[src/rtl/kbd_pkg.sv]
// Shared constants and helpers for the PS/2 keyboard port.
package kbd_pkg;

  // Scan-code prefixes and the two shift keys (scan code set 2)
  localparam logic [7:0] SC_BREAK  = 8'hF0;
  localparam logic [7:0] SC_EXT    = 8'hE0;
  localparam logic [7:0] SC_LSHIFT = 8'h12;
  localparam logic [7:0] SC_RSHIFT = 8'h59;

  // Field positions inside the CPU read word at 14'h1600
  localparam int RD_ASCII_LSB = 0;
  localparam int RD_ASCII_MSB = 7;
  localparam int RD_VALID     = 8;
  localparam int RD_OVF       = 9;

  // How the decoder treats an accepted byte
  typedef enum logic [1:0] {
    BK_NORMAL,
    BK_BREAK,
    BK_EXT,
    BK_SHIFT
  } byte_kind_e;

  function automatic byte_kind_e classify_scan(input logic [7:0] code);
    case (code)
      SC_BREAK:             return BK_BREAK;
      SC_EXT:               return BK_EXT;
      SC_LSHIFT, SC_RSHIFT: return BK_SHIFT;
      default:              return BK_NORMAL;
    endcase
  endfunction

endpackage

[src/rtl/ps2_kbd_port_if.sv]
// CPU-side view of the keyboard port: pop strobe in, read word and status out.
interface ps2_kbd_port_if;
  logic        pop;
  logic [31:0] rd_word;
  logic        not_empty;
  logic        frame_err;

  modport master (output pop, input rd_word, input not_empty, input frame_err);
  modport slave  (input pop, output rd_word, output not_empty, output frame_err);
endinterface

[src/rtl/ps2_scan2ascii.sv]
// Scan code set 2 make code to ASCII translation; hit=0 for keys with no character.
module ps2_scan2ascii (
  input  logic [7:0] scan,
  input  logic       shift,
  output logic [7:0] ascii,
  output logic       hit
);

  logic [7:0] lo;
  logic [7:0] hi;

  // Table lookup of unshifted and shifted characters
  always_comb begin
    lo  = 8'h00;
    hi  = 8'h00;
    hit = 1'b1;
    case (scan)
      8'h1C: {lo, hi} = "aA";
      8'h32: {lo, hi} = "bB";
      8'h21: {lo, hi} = "cC";
      8'h23: {lo, hi} = "dD";
      8'h24: {lo, hi} = "eE";
      8'h2B: {lo, hi} = "fF";
      8'h34: {lo, hi} = "gG";
      8'h33: {lo, hi} = "hH";
      8'h43: {lo, hi} = "iI";
      8'h3B: {lo, hi} = "jJ";
      8'h42: {lo, hi} = "kK";
      8'h4B: {lo, hi} = "lL";
      8'h3A: {lo, hi} = "mM";
      8'h31: {lo, hi} = "nN";
      8'h44: {lo, hi} = "oO";
      8'h4D: {lo, hi} = "pP";
      8'h15: {lo, hi} = "qQ";
      8'h2D: {lo, hi} = "rR";
      8'h1B: {lo, hi} = "sS";
      8'h2C: {lo, hi} = "tT";
      8'h3C: {lo, hi} = "uU";
      8'h2A: {lo, hi} = "vV";
      8'h1D: {lo, hi} = "wW";
      8'h22: {lo, hi} = "xX";
      8'h35: {lo, hi} = "yY";
      8'h1A: {lo, hi} = "zZ";
      8'h16: {lo, hi} = "1!";
      8'h1E: {lo, hi} = "2@";
      8'h26: {lo, hi} = "3#";
      8'h25: {lo, hi} = "4$";
      8'h2E: {lo, hi} = "5%";
      8'h36: {lo, hi} = "6^";
      8'h3D: {lo, hi} = "7&";
      8'h3E: {lo, hi} = "8*";
      8'h46: {lo, hi} = "9(";
      8'h45: {lo, hi} = "0)";
      8'h29: {lo, hi} = "  ";
      8'h5A: {lo, hi} = {8'h0D, 8'h0D};
      8'h66: {lo, hi} = {8'h08, 8'h08};
      8'h4E: {lo, hi} = "-_";
      8'h55: {lo, hi} = "=+";
      8'h54: {lo, hi} = "[{";
      8'h5B: {lo, hi} = "]}";
      8'h5D: {lo, hi} = "\\|";
      8'h4C: {lo, hi} = ";:";
      8'h52: {lo, hi} = "'\"";
      8'h41: {lo, hi} = ",<";
      8'h49: {lo, hi} = ".>";
      8'h4A: {lo, hi} = "/?";
      8'h0E: {lo, hi} = "`~";
      default: hit = 1'b0;
    endcase
  end

  assign ascii = shift ? hi : lo;

endmodule

[src/rtl/ps2_kbd_port.sv]
// PS/2 keyboard receiver, scan-code decoder and character FIFO read by the CPU.
module ps2_kbd_port
  import kbd_pkg::*;
#(
  parameter int DEPTH   = 16,
  parameter int TIMEOUT = 50000
) (
  input  logic          clk,
  input  logic          rst,
  input  logic          ps2_clk,
  input  logic          ps2_dat,
  ps2_kbd_port_if.slave cpu
);

  localparam int PTR_W = $clog2(DEPTH);
  localparam int CNT_W = $clog2(DEPTH + 1);
  localparam int TO_W  = $clog2(TIMEOUT + 1);
  localparam logic [TO_W-1:0]  TO_LAST = TO_W'(TIMEOUT - 1);
  localparam logic [CNT_W-1:0] CNT_FULL = CNT_W'(DEPTH);

  // Synchronizers and edge detector
  logic clk_s1_q, clk_s2_q, clk_s3_q;
  logic dat_s1_q, dat_s2_q;
  logic fe;

  // Frame receiver state
  logic [3:0]      bit_cnt_q, bit_cnt_d;
  logic [9:0]      frame_q, frame_d;
  logic [TO_W-1:0] to_q, to_d;
  logic [7:0]      byte_q, byte_d;
  logic            byte_vld_q, byte_vld_d;
  logic            err_q, err_d;

  // Decoder state
  logic brk_q, brk_d;
  logic ext_q, ext_d;
  logic shift_q, shift_d;
  logic push;
  logic [7:0] push_char;
  logic hit;

  // FIFO state
  logic [7:0]       mem_q [DEPTH];
  logic [PTR_W-1:0] wr_ptr_q, wr_ptr_d;
  logic [PTR_W-1:0] rd_ptr_q, rd_ptr_d;
  logic [CNT_W-1:0] count_q, count_d;
  logic             ovf_q, ovf_d;
  logic             do_push, do_pop, full, valid;
  logic [7:0]       head;
  logic [31:0]      rd_word;

  // Bring the PS/2 pins into the clk domain; idle-high reset avoids a false edge
  always_ff @(posedge clk or negedge rst) begin
    if (!rst) begin
      clk_s1_q <= 1'b1;
      clk_s2_q <= 1'b1;
      clk_s3_q <= 1'b1;
      dat_s1_q <= 1'b1;
      dat_s2_q <= 1'b1;
    end else begin
      clk_s1_q <= ps2_clk;
      clk_s2_q <= clk_s1_q;
      clk_s3_q <= clk_s2_q;
      dat_s1_q <= ps2_dat;
      dat_s2_q <= dat_s1_q;
    end
  end

  assign fe = clk_s3_q & ~clk_s2_q;

  // Shift in frame bits on each falling edge, check the frame on the stop bit, run the timeout
  always_comb begin
    bit_cnt_d  = bit_cnt_q;
    frame_d    = frame_q;
    to_d       = to_q;
    byte_d     = byte_q;
    byte_vld_d = 1'b0;
    err_d      = 1'b0;
    if (fe) begin
      to_d = '0;
      if (bit_cnt_q == 4'd10) begin
        bit_cnt_d = 4'd0;
        byte_d    = frame_q[8:1];
        if (!frame_q[0] && dat_s2_q && (^frame_q[9:1])) begin
          byte_vld_d = 1'b1;
        end else begin
          err_d = 1'b1;
        end
      end else begin
        frame_d   = {dat_s2_q, frame_q[9:1]};
        bit_cnt_d = bit_cnt_q + 4'd1;
      end
    end else if (bit_cnt_q != 4'd0) begin
      if (to_q == TO_LAST) begin
        to_d      = '0;
        bit_cnt_d = 4'd0;
        err_d     = 1'b1;
      end else begin
        to_d = to_q + TO_W'(1);
      end
    end else begin
      to_d = '0;
    end
  end

  // Receiver registers
  always_ff @(posedge clk or negedge rst) begin
    if (!rst) begin
      bit_cnt_q  <= 4'd0;
      frame_q    <= '0;
      to_q       <= '0;
      byte_q     <= 8'h00;
      byte_vld_q <= 1'b0;
      err_q      <= 1'b0;
    end else begin
      bit_cnt_q  <= bit_cnt_d;
      frame_q    <= frame_d;
      to_q       <= to_d;
      byte_q     <= byte_d;
      byte_vld_q <= byte_vld_d;
      err_q      <= err_d;
    end
  end

  ps2_scan2ascii u_scan2ascii (
    .scan  (byte_q),
    .shift (shift_q),
    .ascii (push_char),
    .hit   (hit)
  );

  // Track break/extend prefixes and shift, and decide whether an accepted byte makes a character
  always_comb begin
    brk_d   = brk_q;
    ext_d   = ext_q;
    shift_d = shift_q;
    push    = 1'b0;
    if (byte_vld_q) begin
      unique case (classify_scan(byte_q))
        BK_BREAK: brk_d = 1'b1;
        BK_EXT:   ext_d = 1'b1;
        BK_SHIFT: begin
          shift_d = ~brk_q;
          brk_d   = 1'b0;
          ext_d   = 1'b0;
        end
        default: begin
          push  = hit & ~brk_q & ~ext_q;
          brk_d = 1'b0;
          ext_d = 1'b0;
        end
      endcase
    end
  end

  // Decoder registers
  always_ff @(posedge clk or negedge rst) begin
    if (!rst) begin
      brk_q   <= 1'b0;
      ext_q   <= 1'b0;
      shift_q <= 1'b0;
    end else begin
      brk_q   <= brk_d;
      ext_q   <= ext_d;
      shift_q <= shift_d;
    end
  end

  assign valid  = (count_q != '0);
  assign full   = (count_q == CNT_FULL);
  assign do_pop = cpu.pop & valid;
  assign do_push = push & (~full | do_pop);

  // FIFO pointer, occupancy and sticky overflow bookkeeping
  always_comb begin
    wr_ptr_d = wr_ptr_q;
    rd_ptr_d = rd_ptr_q;
    count_d  = count_q;
    ovf_d    = ovf_q;
    if (do_push) wr_ptr_d = wr_ptr_q + PTR_W'(1);
    if (do_pop)  rd_ptr_d = rd_ptr_q + PTR_W'(1);
    case ({do_push, do_pop})
      2'b10:   count_d = count_q + CNT_W'(1);
      2'b01:   count_d = count_q - CNT_W'(1);
      default: count_d = count_q;
    endcase
    if (push && full && !do_pop) begin
      ovf_d = 1'b1;
    end else if (do_pop) begin
      ovf_d = 1'b0;
    end
  end

  // FIFO control registers
  always_ff @(posedge clk or negedge rst) begin
    if (!rst) begin
      wr_ptr_q <= '0;
      rd_ptr_q <= '0;
      count_q  <= '0;
      ovf_q    <= 1'b0;
    end else begin
      wr_ptr_q <= wr_ptr_d;
      rd_ptr_q <= rd_ptr_d;
      count_q  <= count_d;
      ovf_q    <= ovf_d;
    end
  end

  // Character storage; contents are only observed through count, so no reset is needed
  always_ff @(posedge clk) begin
    if (do_push) mem_q[wr_ptr_q] <= push_char;
  end

  assign head = valid ? mem_q[rd_ptr_q] : 8'h00;

  // Assemble the CPU read word
  always_comb begin
    rd_word = 32'h0;
    rd_word[RD_ASCII_MSB:RD_ASCII_LSB] = head;
    rd_word[RD_VALID] = valid;
    rd_word[RD_OVF]   = ovf_q;
  end

  assign cpu.rd_word   = rd_word;
  assign cpu.not_empty = valid;
  assign cpu.frame_err = err_q;

endmodule
[src/flat_wrapper.sv]
// flat-port wrapper written by rule: the top's interface ports become plain ports
module ps2_kbd_port_flat import kbd_pkg::*;
#(
  parameter int DEPTH   = 16,
  parameter int TIMEOUT = 50000
)
  (clk, rst, ps2_clk, ps2_dat, cpu_pop, cpu_rd_word, cpu_not_empty, cpu_frame_err);
  ps2_kbd_port_if cpu_i ();
  input  logic clk;
  input  logic rst;
  input  logic ps2_clk;
  input  logic ps2_dat;
  input wire logic [$bits(cpu_i.pop)-1:0] cpu_pop;
  output wire logic [$bits(cpu_i.rd_word)-1:0] cpu_rd_word;
  output wire logic [$bits(cpu_i.not_empty)-1:0] cpu_not_empty;
  output wire logic [$bits(cpu_i.frame_err)-1:0] cpu_frame_err;
  assign cpu_i.pop = cpu_pop;
  assign cpu_rd_word = cpu_i.rd_word;
  assign cpu_not_empty = cpu_i.not_empty;
  assign cpu_frame_err = cpu_i.frame_err;
  ps2_kbd_port #(.DEPTH(DEPTH), .TIMEOUT(TIMEOUT)) u_core (.clk(clk), .rst(rst), .ps2_clk(ps2_clk), .ps2_dat(ps2_dat), .cpu(cpu_i));
endmodule
[config.mk]
export PLATFORM = asap7
export DESIGN_NAME = ps2_kbd_port_flat
export DESIGN_NICKNAME = d
export VERILOG_FILES = /design/src/rtl/kbd_pkg.sv /design/src/rtl/ps2_kbd_port_if.sv /design/src/rtl/ps2_scan2ascii.sv /design/src/rtl/ps2_kbd_port.sv /design/src/flat_wrapper.sv
export SDC_FILE = /design/constraint.sdc
export NUM_CORES = 1
export LEC_CHECK = 0
export BUFFER_PORTS_ARGS = -buffer_cell BUFx4_ASAP7_75t_R
export CAP_MARGIN = 40
export CORE_MARGIN = 1.5
export CORE_UTILIZATION = 35
export CORNER = TC
export CTS_CLUSTER_SIZE = 8
export DETAILED_ROUTE_END_ITERATION = 8
export SLEW_MARGIN = 30
export SYNTH_ARGS = -nofsm -noshare
export SYNTH_HDL_FRONTEND = slang
export SYNTH_HIERARCHICAL = 1
export SYNTH_MINIMUM_KEEP_SIZE = 0
export SYNTH_SLANG_ARGS = --single-unit
[constraint.sdc]
# times in ps, capacitances in fF
create_clock -name clk -period 1330 [get_ports clk]
set_input_delay 0 -clock clk [delete_from_list [all_inputs] [get_ports clk]]
set_output_delay 0 -clock clk [all_outputs]
set_load 5 [all_outputs]
# --- Word-level counts from Yosys, hierarchy flattened ---
# Memory sizes are Yosys's and may differ from the RTL's.
# Index checks and enable logic that the tools add are counted.
# Widths: inputs -> output; s select.
totals:
  ram_bits: 128
  out_inout_bits: 34
  reg_bits: 62
  input_bits: 5
  n_memories: 1
  word_cells: 153
memory_table:
  columns: ["memory", "words", "width", "rd", "rd_clocked_by_memory_dff", "write_ports", "line_no", "rtl"]
  rows:
  - ["u_core.mem_q", 16, 8, 1, 0, 1, "ps2_kbd_port.sv:43", "logic [7:0] mem_q [DEPTH];"]
op_classes:
  n_addsub: 6
  n_eq_ne: 62
  mux: 31
  bitwise: 13
  n_reduce_logical: 22
ops:
  columns: ["operator", "count"]
  rows:
  - ["$pmux 7 s50", 2]
  - ["$eq 8x6->1 const B", 23]
  - ["$eq 8x7->1 const B", 20]
  - ["$eq 8x5->1 const B", 8]
  - ["$reduce_or 50->1", 1]
  - ["$mux 16", 3]
  - ["$add 16x1->16 const B", 1]
  - ["$eq 16x16->1 const B", 1]
  - ["$eq 8x8->1 const B", 2]
  - ["$mux 4", 4]
  - ["$mux 8", 2]
  - ["$mux 1", 15]
  - ["$add 4x1->4 const B", 3]
  - ["$reduce_and 2->1", 6]
  - ["$pmux 5 s2", 1]
  - ["$reduce_xor 9->1", 1]
  - ["$eq 8x4->1 const B", 1]
  - ["$reduce_bool 2->1", 4]
  - ["$not 1->1", 7]
  - ["$eq 2x2->1 const B", 3]
  - ["$pmux 2 s3", 1]
  - ["$add 5x1->5 const B", 1]
  - ["$and 1x1->1", 5]
  - ["$eq 5x5->1 const B", 1]
  - ["other kinds (12)", 18]

# --- Logic depth before layout (Yosys ltp) ---
# Gate-level depths: netlist of the first run.
logic_depth:
  depth_word: 11
  depth_mapped: 20
  ltp_nobuf: 18

# --- Modules after synthesis ---
# Netlist of the first run, hierarchy kept.
by_module_without_submodules:
  columns: ["module", "seq_area_each_um2", "instances", "cells_each", "area_per_inst_um2"]
  rows:
  - ["ps2_kbd_port", 60.828, 1, 1044, 136.338]
  - ["ps2_scan2ascii", 0.000, 1, 150, 14.930]

# --- Worst setup path after synthesis of the first run ---
# Ideal clock, no wire load.
synth_timing:
  path_kind: "reg-to-reg"
  start: "register u_core.byte_q[6]"
  end: "register u_core.count_q[3]"
  t_required_ps: 1321.4
  period_less_slack_ps: 585.8
  n_path_buf: 0
  stages_incl_launch_ff: 19
  slack_ps: 744.2
  arrival_ps: 577.2
  setup_time_ps: 8.6
  path_cell_list: "DFFASRHQNx1 INVx1 NOR2x2 AND3x1 AO32x1 OR4x1 OR3x1 OR3x1 AND4x1 AND2x2 AO21x1 INVx1 FAx1 INVx1 FAx1 INVx1 AND3x1 AO32x1 XNOR2x2"
synth_via:
  elab_cells_between_ends: 72
  cone_classes: "eq/ne: 59; mux: 6; bitwise: 3; reduce/logical: 4"
synth_lines:
  columns: ["element", "line_no", "rtl"]
  rows:
  - ["start: declaration", "ps2_kbd_port.sv:30", "logic [7:0] byte_q, byte_d;"]
  - ["start signal: assignment", "ps2_kbd_port.sv:119", "byte_q <= byte_d;"]
  - ["$eq 8x4->1 (tied with other cells)", "ps2_scan2ascii.sv:17", "case (scan)"]
  - ["$reduce_or 50->1 (no line) *", null, null]
  - ["$mux 1 *", "ps2_scan2ascii.sv:17", null]
  - ["via u_core.hit", "ps2_kbd_port.sv:40", "logic hit;"]
  - ["$and 1x1->1 * (2 in a row)", "ps2_kbd_port.sv:148", "push = hit & ~brk_q & ~ext_q;"]
  - ["$mux 1 *", "ps2_kbd_port.sv:139", "unique case (classify_scan(byte_q))"]
  - ["$mux 1 *", "ps2_kbd_port.sv:138", "if (byte_vld_q) begin"]
  - ["$and 1x1->1 *", "ps2_kbd_port.sv:172", "assign do_push = push & (~full | do_pop);"]
  - ["$eq 2x1->1 / $eq 2x2->1 (equally long branches)", "ps2_kbd_port.sv:182", "case ({do_push, do_pop})"]
  - ["$pmux 5 s2 / $reduce_bool 2->1 (equally long branches)", null, null]
  - ["end signal: assignment", "ps2_kbd_port.sv:204", "count_q <= count_d;"]
  - ["end: declaration", "ps2_kbd_port.sv:46", "logic [CNT_W-1:0] count_q, count_d;"]
# Mark *: on every way through the listed nets, which the timed path passes. The rest lies on a longest branch. The select of a mux whose other input is x is not followed.
# A chain may end at the register's enable or synchronous reset.

# --- Worst setup path in the final report of the first run ---
layout_timing:
  start: "register u_core.byte_q[4]"
  end: "register u_core.count_q[3]"
# The elaborated chain is that of the path after synthesis.

==> results of run 1 <==
[sequential cells by signal (all words and copies together) (netlist names), 4 cells and up]
signal and flops:
u_core/byte_q 8, u_core/mem_q 128, u_core/wr_ptr_q 4, u_core/count_q 5
u_core/rd_ptr_q 4, u_core/to_q 16, u_core/bit_cnt_q 4, u_core/frame_q 10
[power groups by stage]
| stage | clock network [mW] | logic [mW] | registers [mW] |
|---|---|---|---|
| after floorplan | 0 | 0.207 | 0.190 |
| after detailed placement | 0 | 0.244 | 0.195 |
| after global placement | 0 | 0.234 | 0.195 |
| after global routing | 0.159 | 0.256 | 0.191 |
| final | 0.152 | 0.245 | 0.190 |
| after CTS | 0.154 | 0.246 | 0.190 |
[worst paths after layout]
check                            startpoint           endpoint  slack (ps)  cells past startpoint
max in group asynchronous               rst    u_core/clk_s3_q        1259                      7
min in group asynchronous               rst  u_core/frame_q[7]          16                      7
max                        u_core/byte_q[4]  u_core/count_q[3]         620                     18
min                                 cpu_pop       u_core/ovf_q           5                      4
min reg2reg                 u_core/dat_s1_q    u_core/dat_s2_q          46                      1
max reg2reg                u_core/byte_q[4]  u_core/count_q[3]         620                     18
[per-stage QoR]
step / cells / total power, mW / area (µm²)
2_1_floorplan: 1276 / 0.397 / 155
3_3_place_gp: 1340 / 0.428 / 153
3_5_place_dp: 1345 / 0.439 / 154
4_1_cts: 1397 / 0.590 / 163
5_1_grt: 1398 / 0.606 / 163
6_report: 1398 / 0.587 / 163
[per-layer routing]
layer	up-vias	global-route usage [%]	share of wire [%]
M7	-	0	0
M3	472	12.7	50
M1	4035	-	-
M6	0	0	0
M2	5753	15.2	41
M5	0	1.05	1.4
M4	40	1.68	7.3
[kinds of logic (layout without fill, tap and decap cells)]
group,Yosys count,after routing,share of synthesized area [%]
simple gates,456,456,27.4
compound gates,300,300,21.0
buf+inv,221,191,8.68
flops,190,190,40.2
xor+xnor,22,22,2.34
other cells,3,85,0.0867
fa+ha+maj,2,2,0.270
[final cells by class]
type | count | share of cell area, %
clock buffer | 20 | 2.72
clock inverter | 12 | 1.74
inverter | 114 | 3.09
multi-input combinational | 780 | 47.2
sequential | 190 | 37.2
tap | 152 | 2.71
tie | 85 | 2.28
timing repair buffer | 45 | 3.00
[synthesized netlist by cell type]
cell type	n
AO21x1	59
TIEHIx1	1
AO32x1	14
AND4x1	17
DFFHQNx1	128
XNOR2x1	1
AND3x2	1
OA31x2	2
AND2x2	35
AO222x2	2
AOI21x1	12
FAx1	2
OR2x2	11
AND3x1	59
OA211x2	68
XNOR2x2	16
OR5x1	15
XOR2x2	5
AND2x4	1
INVx5	1
NOR3x1	2
AO22x1	2
OAI21x1	9
DFFASRHQNx1	62
NOR2x2	1
AND5x1	8
OR4x1	21
NAND2x1	181
INVx1	113
BUFx2	103
BUFx6f	4
NOR2x1	45
OR3x1	59
AO221x1	3
TIELOx1	2
OA21x2	129
[critical path: stages, from the launching register on]
cell and delay (ps):
DFFASRHQNx1 61, INVx1 64, NOR2x1 34, AND3x1 68, AO32x1 59, OR3x1 32
OR4x1 48, OR3x1 34, AND4x1 22, AND2x2 30, AO21x1 33, INVx1 30
FAx1 35, INVx1 22, FAx1 23, INVx1 15, AND3x1 25, AO32x1 26
XNOR2x2 24
==> out/metrics.yaml, run 1 <==
final_common_cell: "NAND2x1"
period_share_pct: 53.4
power.share.sequential_pct: 32.4
root_buffer: "BUFx4"
dieArea_um2: 566
p_switching_uw: 215
cts.clk_slew.worst_paths_ps: 19
finalSetupTns_ps: 0
period_minus_slack_ps: 710
fin_nets: 1240
worst_slack_ps: 620
row_count: 76
synth_top_cell_area_share_pct: 24.7
cts_setup_buffers: 0
grt_setup_unrepaired: "false"
final_util_pct: 38.4
drtIter0Drc: 208
io_pins: 39
m2_length_mm: 1.22
hold_violations: 0
cts-buffers-inserted: 17
fillerInstances: 2022
critPathKind: "reg -> reg"
port_buffers: 16
antenna_left: 0
cts_tree: "built"
regArea_um2: 60.8
holdBufCountCts: 20
via_per_inst: 7.37
remaining_drc_errors: 0
drive_gt1_share_pct: 28.0
intPower_uw: 372
switching_share_pct: 36.6
yosysWarningCount: 34
min_path_type: "in -> reg"
route.detailed.wl_per_inst_um: 2.11
grt_usage_pct: 6.29
syn-cell-area_um2: 151
clkLatencyLatePin_ps: 89
die_x_um: 23.8
power.leakage_nw: 132
worst_pin_slew_ps: 175
combPwrFrac_pct: 41.7
synthToLayoutAreaGrowth_pct: 8.01
dp_slack_ps: 637
synthCells: 1194
seq_area_frac_synth_pct: 40.2
crit_fanout: 22
grt_pass1_vias: 9037
yosys-top-cells-area: "DFFHQNx1 25%, DFFASRHQNx1 16%, NAND2x1 10%"
core_area_um2: 426
status: "complete, no violations"
whs_ps: 4.73
power_density_nw_per_um2: 3590
drv_cap: 0
hpwlAfterDp_mm: 1.93
ir_worst_vdd_uv: 1680
setup_viol: 0
gp_congestion: 0.541
clock-sinks: 190
synth-seq-cells: 190
dr_wl_m3_mm: 1.47
slew_viol_final: 0
start_kind: "flop"
yosysTopAreaCell: "DFFHQNx1"
vias: 10300
synth.distinct_cells: 36
wl_mm: 2.95
fp.dieH_um: 23.8
clock_power_share_pct: 25.9
drt_pass1_iterations: 3
final_cell_mix: "181 x NAND2x1, 129 x OA21x2, 128 x DFFHQNx1"
start_util_pct: 35.6
fin_skew_ps: 6.04
cp_data_arrival_time_ps: 779
cp-end-kind: "flop"
dr_wl_m4_um: 216
antenna_cells: 0
grt_pass1_wl_mm: 4.63
syn_avg_cell_area_um2: 0.127
htreeDepth: 4
fmax_mhz: 1410
slew_headroom_pct: 45.2
gr-total-overflow: 0
clock_path_buffers: 2
multi_input_area_um2: 77.2
crit_required_ps: 1399
grt_max_degree: 65
No activity file was read; power rests on OpenSTA's default activity.
==> inputs of run 2 (changes only) <==
--- a/config.mk
+++ b/config.mk
@@ -5,6 +5,7 @@
 export SDC_FILE = /design/constraint.sdc
 export NUM_CORES = 1
 export LEC_CHECK = 0
+export ABC_AREA = 1
 export BUFFER_PORTS_ARGS = -buffer_cell BUFx4_ASAP7_75t_R
 export CAP_MARGIN = 40
 export CORE_MARGIN = 1.5
==> constraint.sdc (replaced) <==
# times in ps, capacitances in fF
create_clock -name clk -period 690 [get_ports clk]
set_input_delay 0 -clock clk [delete_from_list [all_inputs] [get_ports clk]]
set_output_delay 0 -clock clk [all_outputs]
set_load 5 [all_outputs]
==> run 2 against run 1 <==
Net effect: global-route usage rose by 0.76 points; non-clock buffer count rose by 11; synthesized area rose by 21%; sequential share of layout area fell by 6.1 points; via count rose by 23%; first-iteration DRC count rose by 16%; utilization fell by 0.83 points; worst hold slack improved by 6.8 ps; synthesized cell count rose by 18%; sequential power rose by 98%; power rose by 120%.
==> out/metrics.yaml, run 2 <==
core_area_um2: 519  # was 426 µm²
synthArstFlopShare_pct: 32.6  # unchanged
final_cell_mix: "162 x OA21x2, 129 x NOR2x2, 128 x DFFHQNx1"  # was 181 x NAND2x1, 129 x OA21x2, 128 x DFFHQNx1
synth_most_common_cell: "OA21x2"  # was NAND2x1
largest_reg_flops: 128  # unchanged
drt_pass1_iterations: 4  # was 3
ys.flop_type: "DFFHQNx1"  # unchanged
regArea_um2: 60.8  # unchanged
drv_cap: 0  # unchanged
slew_viol_final: 0  # unchanged
synthCells: 1403  # was 1194
fin_skew_ps: 11.2  # was 6.04 ps
crit_required_ps: 748  # was 1399 ps
clock_power_share_pct: 28.4  # was 25.9%
crit_fanout: 7  # was 22
drtIter0Drc: 242  # was 208
whs_ps: 11.6  # was 4.73 ps
drive_gt1_share_pct: 33.0  # was 28.0%
cts_tree: "built"  # unchanged
htreeDepth: 4  # unchanged
fmax_mhz: 1620  # was 1410 MHz
row_count: 84  # was 76
min_path_type: "in -> async"  # was in -> reg
synth.distinct_cells: 41  # was 36
intPower_uw: 799  # was 372 µW
worst_pin_slew_ps: 212  # was 175 ps
yosys-top-cells-area: "DFFHQNx1 20%, DFFASRHQNx1 13%, NOR2x2 10%"  # was DFFHQNx1 25%, DFFASRHQNx1 16%, NAND2x1 10%
clock-sinks: 190  # unchanged
route.detailed.wl_per_inst_um: 2.46  # was 2.11 µm
combPwrFrac_pct: 42.2  # was 41.7%
start_kind: "flop"  # unchanged
grt_pass1_vias: 11409  # was 9037
gr-total-overflow: 0  # unchanged
via_per_inst: 7.86  # was 7.37
cp_data_arrival_time_ps: 677  # was 779 ps
grt_setup_unrepaired: "false"  # unchanged
synth_top_cell_area_share_pct: 20.3  # was 24.7%
vias: 12624  # was 10300
synthToLayoutAreaGrowth_pct: 6.21  # was 8.01%
reg_top3: "u_core/mem_q (128), u_core/to_q (16), u_core/frame_q (10)"  # unchanged
cp-end-kind: "flop"  # unchanged
ir_worst_vdd_uv: 2960  # was 1680 µV
seq_area_frac_synth_pct: 33.1  # was 40.2%
port_buffers: 16  # unchanged
switching_share_pct: 37.5  # was 36.6%
start_util_pct: 35.4  # was 35.6%
antenna_cells: 0  # unchanged
grt_usage_pct: 7.05  # was 6.29%
status: "complete, no violations"  # unchanged
antenna_left: 0  # unchanged
power_density_nw_per_um2: 6550  # was 3590 nW/µm²
layoutNonFillerInstCount: 1606  # was 1398
period_share_pct: 89.7  # was 53.4%
final_common_cell: "OA21x2"  # was NAND2x1
period_minus_slack_ps: 619  # was 710 ps
slew_headroom_pct: 33.7  # was 45.2%
wl_mm: 3.95  # was 2.95 mm
finalSetupTns_ps: 0  # unchanged
dp_cells: 1554  # was 1345
p_switching_uw: 480  # was 215 µW
synth-seq-cells: 190  # unchanged
yosysWarningCount: 34  # unchanged
io_pins: 39  # unchanged
grt_pass1_wl_mm: 6.17  # was 4.63 mm
dieArea_um2: 671  # was 566 µm²
fillerInstances: 2384  # was 2022
cts.clk_slew.worst_paths_ps: 16  # was 19 ps
fin_nets: 1432  # was 1240
power.leakage_nw: 176  # was 132 nW
gp_congestion: 0.563  # was 0.541
setup_viol: 0  # unchanged
multi_input_area_um2: 107  # was 77.2 µm²
die_x_um: 25.9  # was 23.8 µm
syn-cell-area_um2: 184  # was 151 µm²
fp.dieH_um: 25.9  # was 23.8 µm
grt_max_degree: 124  # was 65
hold_violations: 0  # unchanged
yosys-top-cells-count: "162 x OA21x2, 129 x NOR2x2, 128 x DFFHQNx1"  # was 181 x NAND2x1, 129 x OA21x2, 128 x DFFHQNx1
root_buffer: "BUFx8"  # was BUFx4
clkLatencyLatePin_ps: 84  # was 89 ps
regMostFlops: "u_core/mem_q"  # unchanged
critPathKind: "reg -> reg"  # unchanged
yosysTopAreaCell: "DFFHQNx1"  # unchanged
clock_path_buffers: 2  # unchanged
remaining_drc_errors: 0  # unchanged
syn_avg_cell_area_um2: 0.131  # was 0.127 µm²
cts-buffers-inserted: 17  # unchanged
hpwlAfterDp_mm: 2.41  # was 1.93 mm
power.share.sequential_pct: 29.4  # was 32.4%
## run 2: cells by family after synthesis
family	share of synthesized area, %
buf+inv	8.65
simple gates	37.0
flops	33.1
other cells	0.0714
compound gates	19.4
fa+ha+maj	0.222
xor+xnor	1.57
## run 2: worst paths after layout
kind / end / slack (ps) / startpoint / cells past startpoint
setup / recovery: u_core/count_q[3] / 71 / u_core/byte_q[2] / 19
hold / removal: u_core/to_q[11] / 12 / rst / 6
setup reg to reg: u_core/count_q[3] / 71 / u_core/byte_q[2] / 19
hold reg to reg: u_core/dat_s2_q / 47 / u_core/dat_s1_q / 1
max in group asynchronous: u_core/dat_s1_q / 617 / rst / 6
min in group clk: u_core/dat_s1_q / 12 / ps2_dat / 6
## run 2: area by class of cell
| type | count | share of cell area, % |
|---|---|---|
| clock buffer | 24 | 3.56 |
| clock inverter | 8 | 0.598 |
| inverter | 101 | 2.47 |
| multi-input combinational | 974 | 54.8 |
| sequential | 190 | 31.2 |
| tap | 168 | 2.51 |
| tie | 85 | 1.91 |
| timing repair buffer | 56 | 3.02 |
## run 2: metrics by stage
stage / cell area [µm²] / util, % / worst slack, ps / power (mW)
floorplan: 187 / - / 144 / 0.851
global placement: 184 / 35.5 / 88.1 / 0.919
detailed placement: 185 / 35.6 / 82.4 / 0.922
CTS: 195 / 37.5 / 67.8 / 1.28
global route: 195 / 37.6 / 38.4 / 1.32
finish: 195 / 37.6 / 70.8 / 1.28
## run 2: critical path, stage by stage, from the launching register on
cell and delay, ps:
DFFASRHQNx1 75, INVx1 65, INVx5 21, NOR2x2 24
NAND2x2 25, NOR2x1 25, AOI211x1 21, NAND2x1 24
NOR3x1 26, NAND2x1 22, AND3x1 29, OAI21x1 19
INVx1 16, AOI21x1 29, FAx1 36, INVx1 23
FAx1 28, XNOR2x2 43, NAND2x1 13, XOR2x2 23
## run 2: power by group through the flow
stage	Combinational [mW]	Clock (mW)	Sequential, mW
2_1_floorplan	0.481	0	0.370
3_3_place_gp	0.535	0	0.384
3_5_place_dp	0.538	0	0.384
4_1_cts	0.542	0.365	0.376
5_1_grt	0.563	0.376	0.378
6_report	0.539	0.363	0.376
## run 2: metal layers
layer / global-route usage, % / vias to the layer above / routed length (µm)
M6: 0 / 0 / 0
M5: 0.851 / 0 / 36
M3: 14.3 / 638 / 2000
M2: 17.3 / 7150 / 1600
M4: 1.59 / 48 / 306
M7: 0 / - / 0
M1: - / 4788 / -
## run 2: repair_timing
item,in CTS,in global routing
hold buffers,19,0
setup buffers,0,0
hold endpoints to repair,68,0
==> inputs of run 3 (changes only) <==
--- a/config.mk
+++ b/config.mk
@@ -6,9 +6,8 @@
 export NUM_CORES = 1
 export LEC_CHECK = 0
 export ABC_AREA = 1
-export BUFFER_PORTS_ARGS = -buffer_cell BUFx4_ASAP7_75t_R
+export BUFFER_PORTS_ARGS = -buffer_cell BUFx2_ASAP7_75t_R
 export CAP_MARGIN = 40
-export CORE_MARGIN = 1.5
 export CORE_UTILIZATION = 35
 export CORNER = TC
 export CTS_CLUSTER_SIZE = 8
==> run 3 against run 2 <==
Net effect: the run now ends with slew limit unresolved; sequential share of layout area grew 0.075 points; first-iteration DRC count grew 0.41%; via count grew 2.6%; cell area shrank 0.24%; combinational power grew 0.9%; power grew 0.15%; largest power group unchanged.
==> out/metrics.yaml, run 3 (synthesis results as in run 2) <==
route.detailed.wl_per_inst_um: 2.50  # was 2.46 µm
fin_skew_ps: 6.56  # was 11.2 ps
hold_violations: 0  # unchanged
hpwlAfterDp_mm: 2.43  # was 2.41 mm
gp_congestion: 0.565  # was 0.563
period_minus_slack_ps: 651  # was 619 ps
post-route-cell-area_um2: 195  # about the same
fp.dieH_um: 24.9  # was 25.9 µm
die_x_um: 24.9  # was 25.9 µm
antenna_left: 0  # unchanged
power_density_nw_per_um2: 6580  # was 6550 nW/µm²
cts_resized: 0
hold-path-cell-count: 5
hp-start: "cpu_pop"
reg2reg_slack_ps: 39  # was 71 ps
core_area_um2: 518  # was 519 µm²
grt_setup_unrepaired: "false"  # unchanged
vias: 12950  # was 12624
port_buffers: 16  # unchanged
power.leakage_nw: 174  # was 176 nW
start_util_pct: 35.5  # was 35.4%
cp_data_arrival_time_ps: 722  # was 677 ps
row_count: 84  # unchanged
grt_pass1_vias: 11996  # was 11409
min_path_type: "in -> reg"  # was in -> async
largest_reg_flops: 128  # unchanged
grt_pass1_wl_mm: 6.29  # was 6.17 mm
cts_setup_buffers: 0  # unchanged
fmax_mhz: 1540  # was 1620 MHz
final_common_cell: "OA21x2"  # unchanged
power.total_mw: 1.28  # about the same
fillerInstances: 2369  # was 2384
crit_required_ps: 760  # was 748 ps
placed_area_um2: 185  # about the same
status: "finished with violations"  # was complete, no violations
setup_viol: 0  # unchanged
synthToLayoutAreaGrowth_pct: 5.95  # was 6.21%
ir_worst_vdd_uv: 3140  # was 2960 µV
dieArea_um2: 620  # was 671 µm²
finalSetupTns_ps: 0  # unchanged
critPathKind: "reg -> reg"  # unchanged
r2r_cells: 17  # was 19
start_kind: "flop"  # unchanged
fin_nets: 1436  # was 1432
drv_cap: 0  # unchanged
cp-end-kind: "flop"  # unchanged
grt_usage_pct: 7.90  # was 7.05%
cts_tree: "built"  # unchanged
regMostFlops: "u_core/mem_q"  # unchanged
remaining_drc_errors: 0  # unchanged
clkLatencyLatePin_ps: 80  # was 84 ps
cts-buffers-inserted: 17  # unchanged
wl_mm: 4.02  # was 3.95 mm
slew_viol_final: 32  # was 0
clock-sinks: 190  # unchanged
antenna_cells: 0  # unchanged
reg_top3: "u_core/mem_q (128), u_core/to_q (16), u_core/frame_q (10)"  # unchanged
htreeDepth: 4  # unchanged
cts.clk_slew.worst_paths_ps: 15  # was 16 ps
whs_endpoint: "u_core/rd_ptr_q[0]"
drive_gt1_share_pct: 33.1  # was 33.0%
period_share_pct: 94.4  # was 89.7%
drt_pass1_iterations: 4  # unchanged
grt_max_degree: 124  # unchanged
worst_pin_slew_ps: 338  # was 212 ps
worstReg2RegStart: "u_core/byte_q[2]"  # unchanged
drtIter0Drc: 243  # was 242
r2r-end: "u_core/mem_q[9][1]"  # was u_core/count_q[3]
violations: "slew limit"
slew_headroom_pct: -5.48  # was 33.7%
root_buffer: "BUFx8"  # unchanged
io_pins: 39  # unchanged
crit_fanout: 123  # was 7
final_cell_mix: "162 x OA21x2, 129 x NOR2x2, 128 x DFFHQNx1"  # unchanged
clock_path_buffers: 2  # unchanged
via_per_inst: 8.04  # was 7.86
gr-total-overflow: 0  # unchanged
holdBufCountCts: 19  # unchanged
## run 3: cell count changes in the layout (fill, tap and decap cells not counted), moves of 2 or more
cell	change
BUFx10	-3
CKINVDCx5p33	-2
BUFx6f	+5
BUFx4f	+6
BUFx2	+17
INVx4	-2
BUFx4	-16
## run 3: how the worst max path moves through the flow
| stage | start | to | slack (ps) | cells past startpoint |
|---|---|---|---|---|
| finish | u_core/byte_q[2] | u_core/mem_q[9][1] | 39 | 17 |
| global route | u_core/byte_q[2] | u_core/count_q[4] | 43 | 21 |
| CTS | u_core/byte_q[2] | u_core/count_q[3] | 71 | 21 |
| detailed placement | u_core/byte_q[2] | u_core/count_q[3] | 80 | 21 |
| global placement | u_core/byte_q[2] | u_core/count_q[4] | 89 | 21 |
| floorplan | u_core/byte_q[2] | u_core/count_q[3] | 144 | 21 |
## run 3: area by class of cell
cell class,instances,area [µm²],area share [%]
Timing Repair Buffer,60,5.67,2.91
Tap cell,168,4.90,2.52
Clock inverter,4,0.394,0.202
Sequential cell,190,60.8,31.3
Tie cell,85,3.72,1.91
Clock buffer,28,7.46,3.84
Multi-Input combinational cell,974,107,54.9
Inverter,101,4.81,2.47
## run 3: where the power goes
part	internal, mW	switching [mW]	leakage (nW)
Combinational	0.234	0.310	125
Sequential	0.339	0.0299	36.9
Clock	0.229	0.139	12.0
## run 3: per-stage QoR
stage          hold WS [ps]  util, %  instances  setup WS, ps
2_1_floorplan         -26.7        -       1485           144
3_3_place_gp           5.57     35.5       1551          88.6
3_5_place_dp           5.48     35.7       1557          79.8
4_1_cts                1.61     37.5       1608          71.0
5_1_grt                4.04     37.6       1610          43.2
6_report               5.24     37.6       1610          38.7
## run 3: worst max-delay path, stage by stage, from the launching register on
cell	delay [ps]
DFFASRHQNx1	75
INVx1	65
INVx5	21
NOR2x2	23
NAND2x1	25
NOR2x2	21
NOR2x2	18
NAND2x1	15
NOR2x1	16
NAND2x2	20
NOR2x1	16
NAND2x1	13
AND3x1	29
OAI21x1	19
NOR3x2	21
BUFx6f	37
AND5x1	84
NOR2x2	14
## run 3: metal layers
metal,vias up,global-route usage [%],wire [µm]
M3,705,15.8,1970
M4,57,1.72,351
M7,-,0,0
M6,0,0,0
M1,4796,-,-
M5,0,1.06,46
M2,7392,19.7,1650
